--- config.mk ---
export PLATFORM = ihp-sg13g2
export DESIGN_NAME = kgp_step_sequencer_flat
export DESIGN_NICKNAME = d
export VERILOG_FILES = /design/src/rtl/kgp_pkg.sv /design/src/rtl/kgp_step_sequencer_if.sv /design/src/rtl/kgp_opclass.sv /design/src/rtl/kgp_step_sequencer.sv /design/src/flat_wrapper.sv
export SDC_FILE = /design/constraint.sdc
export NUM_CORES = 1
export LEC_CHECK = 0
export BUFFER_PORTS_ARGS = -buffer_cell sg13g2_buf_1
export CAP_MARGIN = 10
export CORE_MARGIN = 35
export CORE_UTILIZATION = 40
export DETAILED_ROUTE_END_ITERATION = 8
export SYNTH_ARGS = -nofsm -noshare
export SYNTH_HDL_FRONTEND = slang
export SYNTH_SLANG_ARGS = --single-unit
--- constraint.sdc ---
create_clock -name clk -period 1.7 [get_ports clk]
set_input_delay 0.085 -clock clk [delete_from_list [all_inputs] [get_ports clk]]
set_output_delay 0.085 -clock clk [all_outputs]
set_load 0.05 [all_outputs]
--- src/rtl/kgp_pkg.sv ---
// Shared definitions for the KGP-RISC step sequencer: state encoding,
// opcode classes and the opcode values the control decode recognises.
package kgp_pkg;

  typedef enum logic [2:0] {
    S_IDLE   = 3'd0,
    S_FETCH  = 3'd1,
    S_DECODE = 3'd2,
    S_EXEC   = 3'd3,
    S_MEM    = 3'd4,
    S_WB     = 3'd5,
    S_TRAP   = 3'd7
  } state_t;

  typedef enum logic [2:0] {
    CLS_ALUI,
    CLS_BR,
    CLS_RTYPE,
    CLS_LD,
    CLS_ST,
    CLS_ILL
  } opclass_t;

  localparam logic [5:0] OP_ALUI_LO = 6'b000001;
  localparam logic [5:0] OP_ALUI_HI = 6'b000011;
  localparam logic [5:0] OP_BR_LO   = 6'b000100;
  localparam logic [5:0] OP_BR_HI   = 6'b000110;
  localparam logic [5:0] OP_LINK    = 6'b000110;
  localparam logic [5:0] OP_RTYPE_A = 6'b111100;
  localparam logic [5:0] OP_RTYPE_B = 6'b111101;
  localparam logic [5:0] OP_LOAD    = 6'b111110;
  localparam logic [5:0] OP_STORE   = 6'b111111;

endpackage

--- src/rtl/kgp_step_sequencer_if.sv ---
// Datapath/memory-side signal bundle of the step sequencer.
// master = sequencer, slave = datapath and unified memory port.
interface kgp_step_sequencer_if;
  logic       mem_req;
  logic       mem_we;
  logic       mem_ready;
  logic       ir_write;
  logic       pc_incr;
  logic       pc_write;
  logic       reg_write;
  logic [5:0] opcode;
  logic       branch_taken;

  modport master (
    output mem_req, mem_we, ir_write, pc_incr, pc_write, reg_write,
    input  mem_ready, opcode, branch_taken
  );

  modport slave (
    input  mem_req, mem_we, ir_write, pc_incr, pc_write, reg_write,
    output mem_ready, opcode, branch_taken
  );
endinterface

--- src/rtl/kgp_opclass.sv ---
// Combinational opcode -> instruction class decode, shared with the
// main-control decode.
module kgp_opclass
  import kgp_pkg::*;
(
  input  logic [5:0] opcode,
  output opclass_t   cls
);

  always_comb begin
    cls = CLS_ILL;
    if (opcode >= OP_ALUI_LO && opcode <= OP_ALUI_HI) cls = CLS_ALUI;
    else if (opcode >= OP_BR_LO && opcode <= OP_BR_HI) cls = CLS_BR;
    else if (opcode == OP_RTYPE_A || opcode == OP_RTYPE_B) cls = CLS_RTYPE;
    else if (opcode == OP_LOAD) cls = CLS_LD;
    else if (opcode == OP_STORE) cls = CLS_ST;
  end

endmodule

--- src/rtl/kgp_step_sequencer.sv ---
// Multi-cycle fetch/decode/exec/mem/wb sequencer with memory-wait watchdog.
// Define KGP_SEQ_PERF_EN to add the retired-instruction counter port.
//
// state  | meaning
// IDLE   | stopped, waiting for run
// FETCH  | instruction read outstanding
// DECODE | classify opcode (illegal -> TRAP)
// EXEC   | branch resolves here; others pick MEM or WB
// MEM    | load/store access outstanding
// WB     | register-file write
// TRAP   | absorbing error state, left only by reset
module kgp_step_sequencer
  import kgp_pkg::*;
#(
  parameter int TIMEOUT_W = 8
) (
  input  logic                  clk,
  input  logic                  rst_n,
  input  logic                  run,
  input  logic                  halt,
  kgp_step_sequencer_if.master  bus,
  output logic [2:0]            state,
  output logic                  busy,
  output logic                  trap
`ifdef KGP_SEQ_PERF_EN
  ,
  output logic [31:0]           retired
`endif
);

  // Wait count that, once incremented, reaches all-ones.
  localparam logic [TIMEOUT_W-1:0] WDOG_LAST = ~(TIMEOUT_W'(1));

  state_t               state_q, state_d;
  opclass_t             cls_q, cls_dec;
  logic                 link_q;
  logic [TIMEOUT_W-1:0] wdog_q;
  logic                 wdog_expire;
  logic                 boundary;
  logic                 mem_req, mem_we, ir_write, pc_incr, pc_write, reg_write;

  kgp_opclass u_opclass (
    .opcode (bus.opcode),
    .cls    (cls_dec)
  );

  assign wdog_expire = (wdog_q == WDOG_LAST);

  always_ff @(posedge clk or negedge rst_n) begin
    if (!rst_n) begin
      state_q <= S_IDLE;
      cls_q   <= CLS_ILL;
      link_q  <= 1'b0;
      wdog_q  <= '0;
    end else begin
      state_q <= state_d;
      if (state_q == S_DECODE) begin
        cls_q  <= cls_dec;
        link_q <= (bus.opcode == OP_LINK);
      end
      // Any cycle without a stalled request clears it, which covers entry to FETCH/MEM.
      if (mem_req && !bus.mem_ready) wdog_q <= wdog_q + TIMEOUT_W'(1);
      else                           wdog_q <= '0;
    end
  end

  always_comb begin
    state_d   = state_q;
    mem_req   = 1'b0;
    mem_we    = 1'b0;
    ir_write  = 1'b0;
    pc_incr   = 1'b0;
    pc_write  = 1'b0;
    reg_write = 1'b0;
    boundary  = 1'b0;

    case (state_q)
      S_IDLE: if (run) state_d = S_FETCH;

      S_FETCH: begin
        mem_req = 1'b1;
        if (bus.mem_ready) begin
          ir_write = 1'b1;
          pc_incr  = 1'b1;
          state_d  = S_DECODE;
        end else if (wdog_expire) begin
          state_d = S_TRAP;
        end
      end

      S_DECODE: state_d = (cls_dec == CLS_ILL) ? S_TRAP : S_EXEC;

      S_EXEC: begin
        case (cls_q)
          CLS_ALUI, CLS_RTYPE: state_d = S_WB;
          CLS_LD, CLS_ST:      state_d = S_MEM;
          CLS_BR: begin
            pc_write  = bus.branch_taken;
            reg_write = link_q;
            boundary  = 1'b1;
          end
          default:             state_d = S_TRAP;
        endcase
      end

      S_MEM: begin
        mem_req = 1'b1;
        mem_we  = (cls_q == CLS_ST);
        if (bus.mem_ready) begin
          if (cls_q == CLS_ST) boundary = 1'b1;
          else                 state_d  = S_WB;
        end else if (wdog_expire) begin
          state_d = S_TRAP;
        end
      end

      S_WB: begin
        reg_write = 1'b1;
        boundary  = 1'b1;
      end

      S_TRAP: state_d = S_TRAP;

      default: state_d = S_TRAP;
    endcase

    if (boundary) state_d = halt ? S_IDLE : S_FETCH;
  end

  assign bus.mem_req   = mem_req;
  assign bus.mem_we    = mem_we;
  assign bus.ir_write  = ir_write;
  assign bus.pc_incr   = pc_incr;
  assign bus.pc_write  = pc_write;
  assign bus.reg_write = reg_write;

  assign state = state_q;
  assign busy  = (state_q != S_IDLE) && (state_q != S_TRAP);
  assign trap  = (state_q == S_TRAP);

`ifdef KGP_SEQ_PERF_EN
  logic [31:0] retired_q;

  always_ff @(posedge clk or negedge rst_n) begin
    if (!rst_n)        retired_q <= '0;
    else if (boundary) retired_q <= retired_q + 32'd1;
  end

  assign retired = retired_q;
`endif

endmodule

--- src/flat_wrapper.sv ---
// flat-port wrapper written by rule: the top's interface ports become plain ports
module kgp_step_sequencer_flat import kgp_pkg::*;
#(
  parameter int TIMEOUT_W = 8
)
  (clk, rst_n, run, halt, state, busy, trap, bus_mem_req, bus_mem_we, bus_ir_write, bus_pc_incr, bus_pc_write, bus_reg_write, bus_mem_ready, bus_opcode, bus_branch_taken);
  kgp_step_sequencer_if bus_i ();
  input  logic clk;
  input  logic rst_n;
  input  logic run;
  input  logic halt;
  output logic [2:0] state;
  output logic busy;
  output logic trap;
  output wire logic [$bits(bus_i.mem_req)-1:0] bus_mem_req;
  output wire logic [$bits(bus_i.mem_we)-1:0] bus_mem_we;
  output wire logic [$bits(bus_i.ir_write)-1:0] bus_ir_write;
  output wire logic [$bits(bus_i.pc_incr)-1:0] bus_pc_incr;
  output wire logic [$bits(bus_i.pc_write)-1:0] bus_pc_write;
  output wire logic [$bits(bus_i.reg_write)-1:0] bus_reg_write;
  input wire logic [$bits(bus_i.mem_ready)-1:0] bus_mem_ready;
  input wire logic [$bits(bus_i.opcode)-1:0] bus_opcode;
  input wire logic [$bits(bus_i.branch_taken)-1:0] bus_branch_taken;
  assign bus_mem_req = bus_i.mem_req;
  assign bus_mem_we = bus_i.mem_we;
  assign bus_ir_write = bus_i.ir_write;
  assign bus_pc_incr = bus_i.pc_incr;
  assign bus_pc_write = bus_i.pc_write;
  assign bus_reg_write = bus_i.reg_write;
  assign bus_i.mem_ready = bus_mem_ready;
  assign bus_i.opcode = bus_opcode;
  assign bus_i.branch_taken = bus_branch_taken;
  kgp_step_sequencer #(.TIMEOUT_W(TIMEOUT_W)) u_core (.clk(clk), .rst_n(rst_n), .run(run), .halt(halt), .bus(bus_i), .state(state), .busy(busy), .trap(trap));
endmodule
--- ihp-sg13g2_excerpts/config.mk ---
# Excerpt of ihp-sg13g2/config.mk
# A value set with ?= is a default, which the design's own settings replace.
export DONT_USE_CELLS += \
sg13g2_lgcp_1 \
sg13g2_sighold \
sg13g2_slgcp_1 \
sg13g2_dfrbp_2
export CORE_MARGIN ?= 17.5
export PLACE_DENSITY ?= 0.65
export MIN_ROUTING_LAYER    ?= Metal2
export MAX_ROUTING_LAYER    ?= Metal5
--- ihp-sg13g2_excerpts/tech.lef ---
# Excerpt of ihp-sg13g2/lef/sg13g2_tech.lef
LAYER Metal2
  TYPE ROUTING ;
  DIRECTION VERTICAL ;
  PITCH 0.48 ;
  WIDTH 0.20 ;
END Metal2
LAYER Metal3
  TYPE ROUTING ;
  DIRECTION HORIZONTAL ;
  PITCH 0.42 ;
  WIDTH 0.20 ;
END Metal3
LAYER Metal4
  TYPE ROUTING ;
  DIRECTION VERTICAL ;
  PITCH 0.48 ;
  WIDTH 0.20 ;
END Metal4
LAYER Metal5
  TYPE ROUTING ;
  DIRECTION HORIZONTAL ;
  PITCH 0.42 ;
  WIDTH 0.20 ;
END Metal5
# Excerpt of ihp-sg13g2/lef/sg13g2_stdcell.lef
SITE CoreSite
  CLASS CORE ;
  SIZE 0.48 BY 3.78 ;
END CoreSite
--- ihp-sg13g2_excerpts/setRC.tcl ---
# Excerpt of ihp-sg13g2/setRC.tcl
# Resistance in kohm and capacitance in pF, per um of wire. Final timing uses extracted values instead.
set_layer_rc -layer Metal2 -resistance 2.53519E-03 -capacitance 1.69121E-04
set_layer_rc -layer Metal3 -resistance 1.54329E-03 -capacitance 1.82832E-04
set_layer_rc -layer Metal4 -resistance 6.31424E-04 -capacitance 1.66454E-04
set_layer_rc -layer Metal5 -resistance 6.84051E-04 -capacitance 8.57431E-05
set_wire_rc -signal -resistance 2.07259E-03 -capacitance 1.73072E-04
set_wire_rc -clock -resistance 2.48603E-03 -capacitance 1.44812E-04
--- ihp-sg13g2_excerpts/cells.lib ---
/* Parts of the Liberty data used for synthesis and timing (excerpt, values as in the source). It
   holds, for a selection of cell families, the type with the most total area after synthesis (run
   1). Some cells of the worst setup path after layout (run 1) are included. Delay tables are given
   for some arcs of that path, cut to the rows and columns near its slews and loads. Where several
   tables fit an arc's edges, the slowest sets its delay; tables that set no delay on this path are
   left out. Further tables are examples, with their first few index points only. Everything else is
   left out. */
/* ihp-sg13g2/lib/sg13g2_stdcell_typ_1p20V_25C.lib */
library (sg13g2_stdcell_typ_1p20V_25C) {
  delay_model : table_lookup;
  capacitive_load_unit (1,pf);
  leakage_power_unit : "1pW";
  time_unit : "1ns";
  voltage_unit : "1V";
  input_threshold_pct_fall : 50;
  input_threshold_pct_rise : 50;
  nom_temperature : 25;
  nom_voltage : 1.2;
  output_threshold_pct_fall : 50;
  output_threshold_pct_rise : 50;
  slew_lower_threshold_pct_fall : 20;
  slew_lower_threshold_pct_rise : 20;
  slew_upper_threshold_pct_fall : 80;
  slew_upper_threshold_pct_rise : 80;
  operating_conditions (sg13g2_stdcell_typ_1p20V_25C) {
    process : 1;
    temperature : 25;
    voltage : 1.2;
  }
  power_lut_template (POWER_7x7ds1) {
    variable_1 : input_transition_time;
    variable_2 : total_output_net_capacitance;
  }
  lu_table_template (TIMING_DELAY_7x7ds1) {
    variable_1 : input_net_transition;
    variable_2 : total_output_net_capacitance;
  }
  power_lut_template (passive_POWER_7x1ds1) {
    variable_1 : input_transition_time;
  }
  cell (sg13g2_buf_1) {
    area : 7.2576;
    pin (X) {
      direction : "output";
      function : "A";
      timing () {
        related_pin : "A";
        timing_sense : positive_unate;
        timing_type : combinational;
        cell_rise (TIMING_DELAY_7x7ds1) {
          index_1 ("0.0186, 0.0966");
          index_2 ("0.001, 0.0234, 0.039, 0.0648, 0.108");
          values ( \
            "0.0497009, 0.115315, 0.158891, 0.230819, 0.350969", \
            "0.0829743, 0.149228, 0.192875, 0.26469, 0.385024" \
          );
        }
      }
    }
    pin (A) {
      direction : "input";
      capacitance : 0.00226339;
    }
  }
  cell (sg13g2_dfrbpq_1) {
    area : 48.9888;
    cell_leakage_power : 510.516;
    pin (Q) {
      direction : "output";
      function : "IQ";
      timing () {
        related_pin : "CLK";
        timing_sense : non_unate;
        timing_type : rising_edge;
        cell_rise (TIMING_DELAY_7x7ds1) {
          index_1 ("0.0186, 0.0966");
          index_2 ("0.001, 0.0234");
          values ( \
            "0.156312, 0.221556", \
            "0.193883, 0.259702" \
          );
        }
      }
    }
    pin (CLK) {
      direction : "input";
      capacitance : 0.00276968;
      internal_power () {
        rise_power (passive_POWER_7x1ds1) {
          index_1 ("0.0186, 0.0966");
          values ( \
            "0.0110468, 0.0106605" \
          );
        }
      }
    }
    pin (D) {
      direction : "input";
      capacitance : 0.00141962;
    }
    pin (RESET_B) {
      direction : "input";
      capacitance : 0.00508666;
    }
    ff (IQ,IQN) {
      clear : "RESET_B'";
      clocked_on : "CLK";
      next_state : "D";
    }
  }
  cell (sg13g2_nand2_1) {
    area : 7.2576;
    pin (Y) {
      direction : "output";
      function : "!(A*B)";
      timing () {
        related_pin : "B";
        timing_sense : negative_unate;
        timing_type : combinational;
        cell_fall (TIMING_DELAY_7x7ds1) {
          index_1 ("0.0186, 0.0966, 0.174");
          index_2 ("0.001, 0.0234");
          values ( \
            "0.0350609, 0.128175", \
            "0.0596944, 0.16506", \
            "0.0739712, 0.196359" \
          );
        }
      }
    }
    pin (A) {
      direction : "input";
      capacitance : 0.00288593;
    }
    pin (B) {
      direction : "input";
      capacitance : 0.00297812;
    }
  }
  cell (sg13g2_nand3b_1) {
    area : 12.7008;
    pin (Y) {
      direction : "output";
      function : "!(!A_N*B*C)";
      timing () {
        related_pin : "B";
        timing_sense : negative_unate;
        timing_type : combinational;
        cell_fall (TIMING_DELAY_7x7ds1) {
          index_1 ("0.0186, 0.0966, 0.174");
          index_2 ("0.001, 0.0234");
          values ( \
            "0.0562315, 0.19242", \
            "0.0810279, 0.225939", \
            "0.0980159, 0.25704" \
          );
        }
      }
    }
    pin (A_N) {
      direction : "input";
      capacitance : 0.00222256;
    }
    pin (B) {
      direction : "input";
      capacitance : 0.00297309;
    }
    pin (C) {
      direction : "input";
      capacitance : 0.00298984;
    }
  }
  cell (sg13g2_nor2_1) {
    area : 7.2576;
    cell_leakage_power : 82.9235;
    pin (Y) {
      direction : "output";
      function : "!(A+B)";
      internal_power () {
        related_pin : "B";
        rise_power (POWER_7x7ds1) {
          index_1 ("0.0186, 0.0966");
          index_2 ("0.001, 0.0234, 0.039");
          values ( \
            "0.00214703, 0.00254861, 0.00255102", \
            "0.00206685, 0.00230515, 0.00233929" \
          );
        }
      }
    }
    pin (A) {
      direction : "input";
      capacitance : 0.00304068;
    }
    pin (B) {
      direction : "input";
      capacitance : 0.00291906;
    }
  }
  cell (sg13g2_nor4_2) {
    area : 21.7728;
    pin (Y) {
      direction : "output";
      function : "!(A+B+C+D)";
      timing () {
        related_pin : "D";
        timing_sense : negative_unate;
        timing_type : combinational;
        cell_rise (TIMING_DELAY_7x7ds1) {
          index_1 ("0.0966, 0.174, 0.3294");
          index_2 ("0.001, 0.0468");
          values ( \
            "0.0865372, 0.365531", \
            "0.10441, 0.392836", \
            "0.129409, 0.45039" \
          );
        }
      }
    }
    pin (A) {
      direction : "input";
      capacitance : 0.00575888;
    }
    pin (B) {
      direction : "input";
      capacitance : 0.00571716;
    }
    pin (C) {
      direction : "input";
      capacitance : 0.00567206;
    }
    pin (D) {
      direction : "input";
      capacitance : 0.00553397;
    }
  }
  cell (sg13g2_o21ai_1) {
    area : 9.072;
    cell_leakage_power : 126.64;
    pin (Y) {
      direction : "output";
      function : "!((A1+A2)*B1)";
      timing () {
        related_pin : "B1";
        timing_sense : negative_unate;
        timing_type : combinational;
        when : "(!A1 * A2)";
        cell_rise (TIMING_DELAY_7x7ds1) {
          index_1 ("0.0186, 0.0966");
          index_2 ("0.001, 0.0234");
          values ( \
            "0.0262113, 0.103863", \
            "0.049992, 0.147256" \
          );
        }
      }
    }
    pin (A1) {
      direction : "input";
      capacitance : 0.00337155;
    }
    pin (A2) {
      direction : "input";
      capacitance : 0.0033406;
    }
    pin (B1) {
      direction : "input";
      capacitance : 0.00320963;
    }
  }
}
# Word-level counts from Yosys, hierarchy flattened
# Index checks and enable logic that the tools add are counted.
[word_totals]
ff_bits = 15
elab_cells = 72
[classes]
n_mux = 28
n_lt_le_gt_ge = 4
reduce_logical = 13
n_addsub = 1
n_eq_ne = 22
[op_table]
columns = ["cell", "count"]
rows = [
  ["3-bit 2-to-1 mux", 11],
  ["6-bit equality test (second input constant)", 4],
  ["3-bit case mux with 6 select lines", 1],
  ["3-bit equality test (second input constant)", 5],
  ["3-bit by 2-bit equality test with 1-bit output (second input constant)", 4],
  ["1-bit 2-to-1 mux", 12],
  ["3-bit case mux with 3 select lines", 1],
  ["8-bit by 1-bit adder with 8-bit output (second input constant)", 1],
  ["8-bit equality test (second input constant)", 1],
  ["8-bit 2-to-1 mux", 1],
  ["3-bit by 1-bit equality test with 1-bit output (second input constant)", 2],
  ["6-bit by 3-bit equality test with 1-bit output (second input constant)", 1],
  ["6-bit by 1-bit >= comparator with 1-bit output (second input constant)", 1],
  ["6-bit by 3-bit >= comparator with 1-bit output (second input constant)", 1],
  ["6-bit by 2-bit less-or-equal comparator with 1-bit output (second input constant)", 1],
  ["6-bit by 3-bit less-or-equal comparator with 1-bit output (second input constant)", 1],
  ["3-bit zero test", 2],
  ["3-bit by 2-bit != test with 1-bit output (second input constant)", 2],
  ["2-bit OR reduction", 3],
  ["1-bit logical AND", 4],
  ["4-bit by 3-bit != test with 1-bit output (second input constant)", 1],
  ["4-bit AND reduction", 1],
  ["3-bit != test (second input constant)", 1],
  ["1-bit case mux with 3 select lines", 1],
  ["other kinds (5)", 5],
]

# Depth between registers and ports, before layout
# Gate-level depths: netlist (run 1).
[depth]
depth_word = 10
mapped_depth = 6
depth_no_buf = 5

# Hierarchy
# A second synthesis (run 1) with hierarchy kept.
[unflattened]
hier_cells = 114
area_unflattened_um2 = 1781.7
[by_module_without_submodules]
columns = ["module", "area_per_inst_um2", "seq_area_each_um2", "n_inst", "cells_each"]
rows = [
  ["kgp_step_sequencer", 1662.0, 734.8, 1, 101],
  ["kgp_opclass", 119.8, 0.0, 1, 13],
]

# Least setup slack after synthesis (run 1)
# Ideal clock, no wire load.
[synth_timing]
kind = "register to output"
start = "reg u_core.state_q[0], in the netlist u_core.state[0]"
end = "out bus_pc_incr"
path_buffers = 2
arrival_time_ps = 1439
slack_ps = 176
path_stages_with_launch = 5
cell_sequence = "dfrbpq_1 -> buf_8 -> nand2b_1 -> nor3_1 -> buf_1"
[synth_between]
elab_chain_len = 2
[synth_lines]
columns = ["item", "line_no", "source"]
rows = [
  ["start, declared", "kgp_step_sequencer.sv:34", "state_t state_q, state_d;"],
  ["start signal, assigned", "kgp_step_sequencer.sv:56", "state_q <= state_d;"],
  ["3-bit by 1-bit equality test with 1-bit output", "n/a", ""],
  ["1-bit 2-to-1 mux", "n/a", ""],
  ["end, declared", "flat_wrapper.sv:18", "output wire logic [$bits(bus_i.pc_incr)-1:0] bus_pc_incr;"],
]
# No other way between the ends.

# Worst setup path after layout (run 1)
[layout_timing]
start = "reg u_core.state_q[0], in the netlist u_core.state[0]"
end = "out bus_reg_write"
[layout_between]
elab_chain_len = 2
elab_cells_between_ends = 3
cone_classes = "eq/ne: 2; mux: 1"
[layout_lines]
columns = ["item", "line_no", "source"]
rows = [
  ["3-bit equality test / 3-bit by 2-bit equality test with 1-bit output (equally long branches)", "kgp_step_sequencer.sv:77", "case (state_q)"],
  ["1-bit case mux with 2 select lines (*)", "kgp_step_sequencer.sv:77", ""],
  ["end, declared", "flat_wrapper.sv:20", "output wire logic [$bits(bus_i.reg_write)-1:0] bus_reg_write;"],
]
# Every way passes the cells marked *; elsewhere a longest branch is shown, timed or not.

# Cells and area after synthesis (run 1), for the excerpt's cell types
[synth_cell_usage]
columns = ["cell_type", "count", "area_um2"]
rows = [
  ["dfrbpq_1", 15, 734.8],
  ["nor2_1", 19, 137.9],
  ["o21ai_1", 8, 72.6],
  ["nand2_1", 8, 58.1],
  ["nand3b_1", 2, 25.4],
  ["nor4_2", 1, 21.8],
  ["buf_1", 1, 7.3],
  ["other types (26)", 59, 649.5],
  ["all cells", 113, 1707.3],
]

# Slew, load and delay along the final worst setup path (run 1)
# Loads are pin plus wire capacitance. Wire resistance can move a delay away from a plain table lookup.
[layout_launch]
kind = "register to output"
launch_clock_arrival_ns = 0.1791
[layout_arcs]
columns = ["cell_type", "arc", "edges", "wire_delay_in_ns", "input_transition_ns", "fanout", "load_pF", "cell_delay_ns", "out_arrival_ns"]
rows = [
  ["dfrbpq_1", "CLK to Q", "rise to rise", 0.0000, 0.0504, 4, 0.0156, 0.2144, 0.3934],
  ["buf_1", "A to X", "rise to rise", 0.0002, 0.0718, 7, 0.0280, 0.1512, 0.5448],
  ["nand3b_1", "B to Y", "rise to fall", 0.0002, 0.1203, 2, 0.0105, 0.1497, 0.6948],
  ["nor4_2", "D to Y", "fall to rise", 0.0001, 0.1172, 3, 0.0126, 0.1628, 0.8577],
  ["nand2_1", "B to Y", "rise to fall", 0.0001, 0.1691, 1, 0.0037, 0.0878, 0.9456],
  ["o21ai_1", "B1 to Y", "fall to rise", 0.0000, 0.0503, 1, 0.0033, 0.0446, 0.9902],
  ["buf_1", "A to X", "rise to rise", 0.0000, 0.0798, 1, 0.0553, 0.2300, 1.2202],
]
[layout_path_end]
arrival_time_ns = 1.2215
required_time_ns = 1.6150
slack_ns = 0.3935

==> flow_summary.json, run 1 <==
{
  "ys_seq_area_share_pct": 43.04,
  "grt_pass1_wl_microns": 5191,
  "routedWlPerCell_microns": 23.70,
  "leakage_uw": 0.1306,
  "end_kind": "output port",
  "wl_metal4_microns": 97,
  "antenna_found_initial": 0,
  "core_area_sq_um": 3948,
  "first_pass_iters": 4,
  "cp.required_ns": 1.62,
  "die_h_microns": 135.3,
  "fin_cells": 142,
  "vias": 840,
  "clkPwrFrac_pct": 11.9,
  "ant_nets": 0,
  "swShare_pct": 36.04,
  "p_int_uw": 735.3,
  "synth.avg_cell_area_sq_um": 15.11,
  "status": "finished, final reports clean",
  "start_kind": "flip-flop",
  "worst_slew_pin_slew_ns": 0.2388,
  "final_cell_mix": "buf_1 (26), nor2_1 (19), dfrbpq_1 (15)",
  "viasPerCell": 5.915,
  "wl_metal2_microns": 1853,
  "hold_viol": 0,
  "totalWireLength_microns": 3366,
  "insertion_delay_ns": 0.18,
  "drv_fanout": 0,
  "place_congestion": 0.5047,
  "crit_fanout": 7,
  "seq_area_sq_um": 734.8,
  "synthSimpleGateAreaFrac_pct": 31.03,
  "crit_top_cell": "buf_1",
  "nets": 155,
  "syn-num-nets": 125,
  "numCtsBuffers": 5,
  "finalSetupViolations": 0,
  "slowest_stage": "buf_1",
  "cpPeakStageDelay_ns": 0.23,
  "place_hpwl_microns": 2838,
  "io-pin-count": 23,
  "cts_setup_buffers": 0,
  "rows": 16,
  "grt_max_degree": 9,
  "synth_mux_area_share_pct": 1.063,
  "post_cts_resized": 0,
  "ys_ff_latch": 15,
  "overflow": 0,
  "grt_pass1_vias": 853,
  "dp_cells": 136,
  "clkTransAtPathRegs_ns": 0.05,
  "cts-root-buf": "buf_2",
  "arrival_ns": 1.22,
  "finClkSkew_ns": 0.005941,
  "grt_util_all_layers_pct": 2.647,
  "die_x_microns": 135.3,
  "ys_warn_count": 1,
  "drt_iter0_drc": 59,
  "htree_levels": 2,
  "synth_comb_area_leader": "simple AND/OR/NAND/NOR gates",
  "slew_violations": 0,
  "synth_compound_area_share_pct": 13.39,
  "final_common_cell": "buf_1",
  "p_comb_share_pct": 36.4,
  "syn_inst": 113,
  "diodes": 0,
  "start_util_pct": 43.24,
  "setup_tns_ns": 0,
  "finalCritPeriodShare_pct": 76.86,
  "multi_input_area_sq_um": 878.2,
  "netSwitchingPower_uw": 414.4,
  "peakVddDrop_mv": 3.902,
  "syn_to_final_growth_pct": 11.37,
  "drive_gt1_share_pct": 9.155,
  "total_power_uw": 1150,
  "synth_xor_area_share_pct": 5.951,
  "max_freq_ghz": 0.7654,
  "wl_metal3_microns": 1414,
  "clock-sinks": 15,
  "period_needed_ns": 1.307,
  "power.share.sequential_pct": 51.7,
  "netlist_area_sq_um": 1707,
  "crit_family": "simple AND/OR/NAND/NOR gates",
  "tap_cells": 0,
  "cp_num_buf_inv": 2,
  "remaining_drc_errors": 0,
  "die_area_sq_um": 18310,
  "crit_path_cell_trace": "buf_1, nand3b_1, nor4_2, nand2_1, o21ai_1, buf_1",
  "num-fill-cells": 252,
  "hp-class": "primary input to flip-flop",
  "crit_type": "flip-flop to output port",
  "p_per_area_nw_per_um2": 604.7,
  "maxCapViolations": 0,
  "ys_types": 33,
  "slew_headroom_pct": 90.48,
  "port_buffers": 22,
  "max-clock-path-buffers": 2,
  "cts_hold_buf": 0,
  "cts_tree": "built",
  "rsz0062_at_grt": "no"
}
routing by layer:
metal | vias to the layer above | global-route usage, % | share of wire (%)
Metal5 | - | 0 | 0
Metal1 | 457 | - | -
Metal3 | 23 | 4.092 | 42
Metal2 | 360 | 6.780 | 55
Metal4 | 0 | 0 | 2.9
power by group through the flow:
stage               Sequential [uW]  Clock (uW)  Combinational (uW)
CTS                             595         142                 426
detailed placement              602           0                 425
global placement                600           0                 419
finish                          594         137                 419
global route                    601         156                 456
floorplan                       639           0                 299
tightest hold or removal path, cell delays in order:
cell and delay, ns:
buf_1 0.05, o21ai_1 0.06, nor2b_2 0.08
through the flow:
stage	instance area (sq um)	setup WS (ns)	hold WS [ns]	utilization [%]
after floorplan	1707	0.1757	0.1820	-
after global placement	1851	0.6214	0.2741	46.88
after detailed placement	1851	0.5928	0.2825	46.88
after CTS	1901	0.3726	0.1123	48.16
after global routing	1901	0.2284	0.1129	48.16
final	1901	0.3935	0.1193	48.16
registers in the layout (all words and copies together), names as in the netlist:
signal,count
u_core.wdog_q,8
u_core.cls_q,3
u_core.state,3
u_core.link_q,1
Yosys cell counts (all sizes together):
cell type   n  area [sq um]
a21o        4         50.80
a21oi       5         50.80
a221oi      3         43.55
a22oi       1         10.85
and2        1         9.072
buf         3         45.36
dfrbpq     15         734.8
inv         9         48.99
mux2        1         18.14
nand2      10         79.83
nand2b      5         50.80
nand3       2         18.14
nand3b      2         25.40
nand4       3         32.66
nor2       19         137.9
nor2b       3         30.84
nor3        6         61.69
nor4        2         32.66
o21ai       8         72.58
or2         1         9.072
or3         2         27.22
or4         1         14.52
xnor2       4         58.06
xor2        3         43.55
cell families after synthesis:
kind of cell	after synthesis
buf+inv	12
flops	15
mux	1
compound gates	21
simple gates	57
xor+xnor	7
final timing paths:
| path | end | cells past startpoint | slack [ns] | startpoint |
|---|---|---|---|---|
| min in group asynchronous | u_core.state[1]$_DFFE_PN0P_ | 1 | 0.25 | rst_n |
| hold reg to reg | u_core.link_q$_DFFE_PN0P_ | 2 | 0.29 | u_core.link_q$_DFFE_PN0P_ |
| hold / removal | u_core.state[0]$_DFFE_PN0P_ | 3 | 0.12 | halt |
| setup reg to reg | u_core.state[0]$_DFFE_PN0P_ | 6 | 0.62 | u_core.state[0]$_DFFE_PN0P_ |
| setup / recovery | bus_reg_write | 6 | 0.39 | u_core.state[0]$_DFFE_PN0P_ |
| max in group asynchronous | u_core.link_q$_DFFE_PN0P_ | 2 | 1.17 | rst_n |
layout make-up:
cell class	count	area share (%)
multi-input combinational	86	46.18
sequential	15	38.65
timing repair buffer	26	9.924
inverter	9	2.576
clock buffer	5	2.385
clock inverter	1	0.2863
Note: power is estimated with default switching activity, not from simulation.
==> inputs of run 2 (changes only) <==
==> constraint.sdc (replaced) <==
create_clock -name clk -period 1.3 [get_ports clk]
set_input_delay 0.065 -clock clk [delete_from_list [all_inputs] [get_ports clk]]
set_output_delay 0.065 -clock clk [all_outputs]
set_load 0.05 [all_outputs]
==> run 2 against run 1 <==
  * Wire length rose by 6.4%
  * Cell count did not move
  * Die area did not move
  * Worst setup slack got worse by 0.30 ns
==> flow_summary.json, run 2 (synthesis results as in run 1) <==
{
  "rsz0062_at_grt": "no",
  "arrival_ns": 1.14,
  "ant_nets": 0,
  "remaining_drc_errors": 0,
  "antenna_found_initial": 0,
  "finalSetupViolations": 0,
  "syn_to_final_growth_pct": 12.11,
  "grt_util_all_layers_pct": 2.790,
  "fin_cells": 142,
  "wl_metal4_microns": 59,
  "setup_tns_ns": 0,
  "wl_metal3_microns": 1453,
  "core_area_sq_um": 3948,
  "cts_hold_buf": 0,
  "fin_area_sq_um": 1914,
  "p_per_area_nw_per_um2": 798.9,
  "start_kind": "flip-flop",
  "maxCapViolations": 0,
  "wl_metal2_microns": 2070,
  "fin_ws_ns": 0.09738,
  "die_h_microns": 135.3,
  "rows": 16,
  "place_area_sq_um": 1862,
  "cts_tree": "built",
  "hp-class": "primary input to flip-flop",
  "hold_viol": 0,
  "drv_fanout": 0,
  "slew_violations": 0,
  "nets": 155,
  "htree_levels": 2,
  "slowest_stage": "dfrbpq_1",
  "num-fill-cells": 239,
  "status": "finished, final reports clean",
  "finalCritPeriodShare_pct": 92.51,
  "largest_register": "u_core.wdog_q",
  "grt_pass1_wl_microns": 5616,
  "crit_type": "flip-flop to output port",
  "cpPeakStageDelay_ns": 0.27,
  "die_area_sq_um": 18310,
  "final_cell_mix": "buf_1 (25), nor2_1 (18), dfrbpq_1 (15)",
  "cts_setup_buffers": 0,
  "tap_cells": 0,
  "peakVddDrop_mv": 5.818,
  "crit_fanout": 8,
  "drive_gt1_share_pct": 11.27,
  "diodes": 0,
  "cp.required_ns": 1.24,
  "end_kind": "output port",
  "overflow": 0,
  "grt_max_degree": 9,
  "worst_slew_pin_slew_ns": 0.2353,
  "dp_slack_ns": 0.2751,
  "crit_path_cell_trace": "nand3b_1, nor4_2, and2_1, buf_1",
  "max-clock-path-buffers": 2,
  "cts-root-buf": "buf_2",
  "grt_pass1_vias": 888,
  "final_common_cell": "buf_1",
  "clkTransAtPathRegs_ns": 0.05,
  "max_freq_ghz": 0.8315,
  "drt_iter0_drc": 57,
  "numCtsBuffers": 5,
  "place_hpwl_microns": 2854,
  "dp_cells": 136,
  "finClkSkew_ns": 0.005713,
  "slew_headroom_pct": 90.62,
  "place_congestion": 0.4884,
  "utilization_pct": 48.48,
  "leakage_uw": 0.1324,
  "routedWlPerCell_microns": 25.23,
  "first_pass_iters": 3,
  "io-pin-count": 23,
  "port_buffers": 22,
  "vias": 853,
  "clock-sinks": 15,
  "topRoutingLayerUsed": "Metal4",
  "viasPerCell": 6.007,
  "start_util_pct": 43.24,
  "largest_reg_flops": 8,
  "totalWireLength_microns": 3583,
  "period_needed_ns": 1.203,
  "die_x_microns": 135.3,
  "insertion_delay_ns": 0.18
}
## run 2: cell count changes in the layout (fill, tap and decap cells not counted)
cell,change
buf_1,-1
buf_2,+1
nor2_1,-1
nor2_2,+1
nor3_1,-1
nor3_2,+1
## run 2: where the power goes
part | internal (uW) | switching, uW | total (uW)
registers | 726 | 66.1 | 792
logic | 162 | 395 | 558
clock network | 78.1 | 101 | 179
total | 967 | 562 | 1530
## run 2: metrics by stage
step           power (uW)  hold WS, ns
5_1_grt              1612      0.09335
6_report             1529       0.1015
2_1_floorplan        1235       0.1620
4_1_cts              1530      0.09160
3_5_place_dp         1351       0.2792
3_3_place_gp         1343       0.2781
## run 2: final cells by class
type                    instances  area [sq um]  area share (%)
inverters                       9         48.99           2.559
clock buffers                   5         45.36           2.370
flip-flops and latches         15         734.8           38.39
multi-input cells              86         889.1           46.45
clock inverters                 1         5.443          0.2844
repair buffers                 26         190.5           9.953
## run 2: path summary, 6_finish.rpt
path / from / endpoint / slack [ns] / cells after the start
setup reg to reg: u_core.state[0]$_DFFE_PN0P_ / u_core.state[2]$_DFFE_PN0P_ / 0.26 / 6
setup / recovery: u_core.state[1]$_DFFE_PN0P_ / bus_pc_write / 0.1 / 4
min in group asynchronous: rst_n / u_core.state[0]$_DFFE_PN0P_ / 0.24 / 1
hold reg to reg: u_core.link_q$_DFFE_PN0P_ / u_core.link_q$_DFFE_PN0P_ / 0.29 / 2
hold / removal: bus_opcode[1] / u_core.link_q$_DFFE_PN0P_ / 0.10 / 3
max in group asynchronous: rst_n / u_core.cls_q[0]$_DFFE_PN1P_ / 0.77 / 2
## run 2: worst max-delay path, delay by kind of cell (launching register included)
kind / cells / cell delay (ns)
buffers and inverters: 1 / 0.21
and+or+nand+nor: 3 / 0.47
DFF: 1 / 0.27
## run 2: what timing repair did
| action | 4_1_cts | 5_1_grt |
|---|---|---|
| endpoints found under the setup margin | 0 | 1 |
| gates resized for setup | 0 | 1 |
| hold endpoints to repair | 0 | 0 |
## run 2: routing by layer
layer   GRT usage, %  vias up
Metal1             -      454
Metal2         7.403      383
Metal3         4.112       16
Metal4             0        0
Metal5             0        -
==> inputs of run 3 (changes only) <==
--- a/config.mk
+++ b/config.mk
@@ -9,7 +9,9 @@
 export CAP_MARGIN = 10
 export CORE_MARGIN = 35
 export CORE_UTILIZATION = 40
+export CTS_BUF_LIST = sg13g2_buf_8
 export DETAILED_ROUTE_END_ITERATION = 8
+export GPL_ROUTABILITY_DRIVEN = 0
 export SYNTH_ARGS = -nofsm -noshare
 export SYNTH_HDL_FRONTEND = slang
 export SYNTH_SLANG_ARGS = --single-unit
==> run 3 against run 2 <==
  * Register-to-register slack better by 0.02 ns
  * Non-clock buffer count unchanged
  * Clock power up 130%
  * Power up 15%
  * Wire length down 3.2%
  * Sequential power up 0.6%
  * Maximum frequency up 2.1%
  * Global-route usage about the same
  * Via count down 0.70%
  * Count of clock-buffer cells in the layout unchanged
  * Utilization up 1.8 points
  * Flip-flop and latch count unchanged
  * Largest cell class unchanged
==> flow_summary.json, run 3 (synthesis results as in run 1) <==
{
  "worst_slew_pin_slew_ns": 0.2508,
  "final_common_cell": "buf_1",
  "tap_cells": 0,
  "start_util_pct": 43.24,
  "drive_gt1_share_pct": 10.56,
  "port_buffers": 22,
  "overflow": 0,
  "numCtsBuffers": 5,
  "crit_type": "flip-flop to output port",
  "max-clock-path-buffers": 2,
  "place_area_sq_um": 1862,
  "crit_fanout": 8,
  "largest_reg_flops": 8,
  "grt_pass1_vias": 897,
  "finClkSkew_ns": 0.001885,
  "die_area_sq_um": 18310,
  "finalSetupViolations": 0,
  "final_cell_mix": "buf_1 (26), nor2_1 (18), dfrbpq_1 (15)",
  "arrival_ns": 1.11,
  "grt_max_degree": 9,
  "cp.required_ns": 1.24,
  "diodes": 0,
  "maxCapViolations": 0,
  "die_h_microns": 135.3,
  "hp-class": "primary input to flip-flop",
  "grt_util_all_layers_pct": 2.773,
  "insertion_delay_ns": 0.14,
  "totalWireLength_microns": 3469,
  "max_freq_ghz": 0.8489,
  "total_power_uw": 1752,
  "end_kind": "output port",
  "post_cts_resized": 0,
  "finalCritPeriodShare_pct": 90.62,
  "htree_levels": 2,
  "fin_area_sq_um": 1985,
  "core_area_sq_um": 3948,
  "remaining_drc_errors": 0,
  "clock-sinks": 15,
  "slew_violations": 0,
  "setup_tns_ns": 0,
  "rsz0062_at_grt": "no",
  "clkTransAtPathRegs_ns": 0.02,
  "die_x_microns": 135.3,
  "ant_nets": 0,
  "largest_register": "u_core.wdog_q",
  "syn_to_final_growth_pct": 16.26,
  "drt_iter0_drc": 79,
  "start_kind": "flip-flop",
  "grt_pass1_wl_microns": 5659,
  "p_per_area_nw_per_um2": 882.8,
  "drv_fanout": 0,
  "vias": 847,
  "routedWlPerCell_microns": 24.43,
  "period_needed_ns": 1.178,
  "utilization_pct": 50.28,
  "status": "finished, final reports clean",
  "fin_ws_ns": 0.1220,
  "hold_viol": 0,
  "slew_headroom_pct": 90.00,
  "cts-root-buf": "buf_8",
  "io-pin-count": 23,
  "rows": 16,
  "dp_slack_ns": 0.2751,
  "leakage_uw": 0.1309,
  "peakVddDrop_mv": 7.117,
  "antenna_found_initial": 0,
  "first_pass_iters": 4,
  "nets": 155,
  "cts_setup_buffers": 0,
  "cts_tree": "built",
  "viasPerCell": 5.965,
  "cts_hold_buf": 0,
  "reg2reg_slack_ns": 0.28,
  "place_hpwl_microns": 2854
}
==> run 3: final cells by class <==
class | instances | area (sq um)
Clock buffer | 5 | 117.9
Clock inverter | 1 | 5.443
Fill cell | 229 | 1963
Inverter | 9 | 48.99
Multi-Input combinational cell | 86 | 889.1
Sequential cell | 15 | 734.8
Timing Repair Buffer | 26 | 188.7
==> run 3: path summary, 6_finish.rpt <==
path | startpoint | endpoint | cells after the start
max reg2reg | u_core.state[2]$_DFFE_PN0P_ | u_core.state[0]$_DFFE_PN0P_ | 6
min in group asynchronous | rst_n | u_core.state[2]$_DFFE_PN0P_ | 1
min | halt | u_core.state[0]$_DFFE_PN0P_ | 3
max in group asynchronous | rst_n | u_core.cls_q[0]$_DFFE_PN1P_ | 2
min reg2reg | u_core.link_q$_DFFE_PN0P_ | u_core.link_q$_DFFE_PN0P_ | 2
max | u_core.state[1]$_DFFE_PN0P_ | bus_reg_write | 5
==> run 3: critical path, cell delays in order (launching register included) <==
cell      delay (ns)
dfrbpq_1        0.26
nand3b_1        0.17
nor4_2          0.17
nand2_1         0.09
o21ai_1         0.05
buf_1           0.23
==> run 3: per-layer routing <==
layer	GRT usage, %	vias to the layer above	wire length, microns
Metal4	0.02493	0	32
Metal2	7.403	381	1991
Metal3	4.033	12	1444
Metal1	-	454	-
Metal5	0	-	0
==> run 3: report_power, final <==
group / switching [uW] / internal, uW / total, uW
clock network: 127 / 284 / 411
logic: 385 / 160 / 544
registers: 66.1 / 730 / 797
total: 578 / 1170 / 1750
==> run 3: through the flow <==
stage          hold slack, ns  std cells
2_1_floorplan          0.1620        113
3_3_place_gp           0.2781        136
3_5_place_dp           0.2792        136
4_1_cts                0.1449        142
5_1_grt                0.1614        142
6_report               0.1532        142
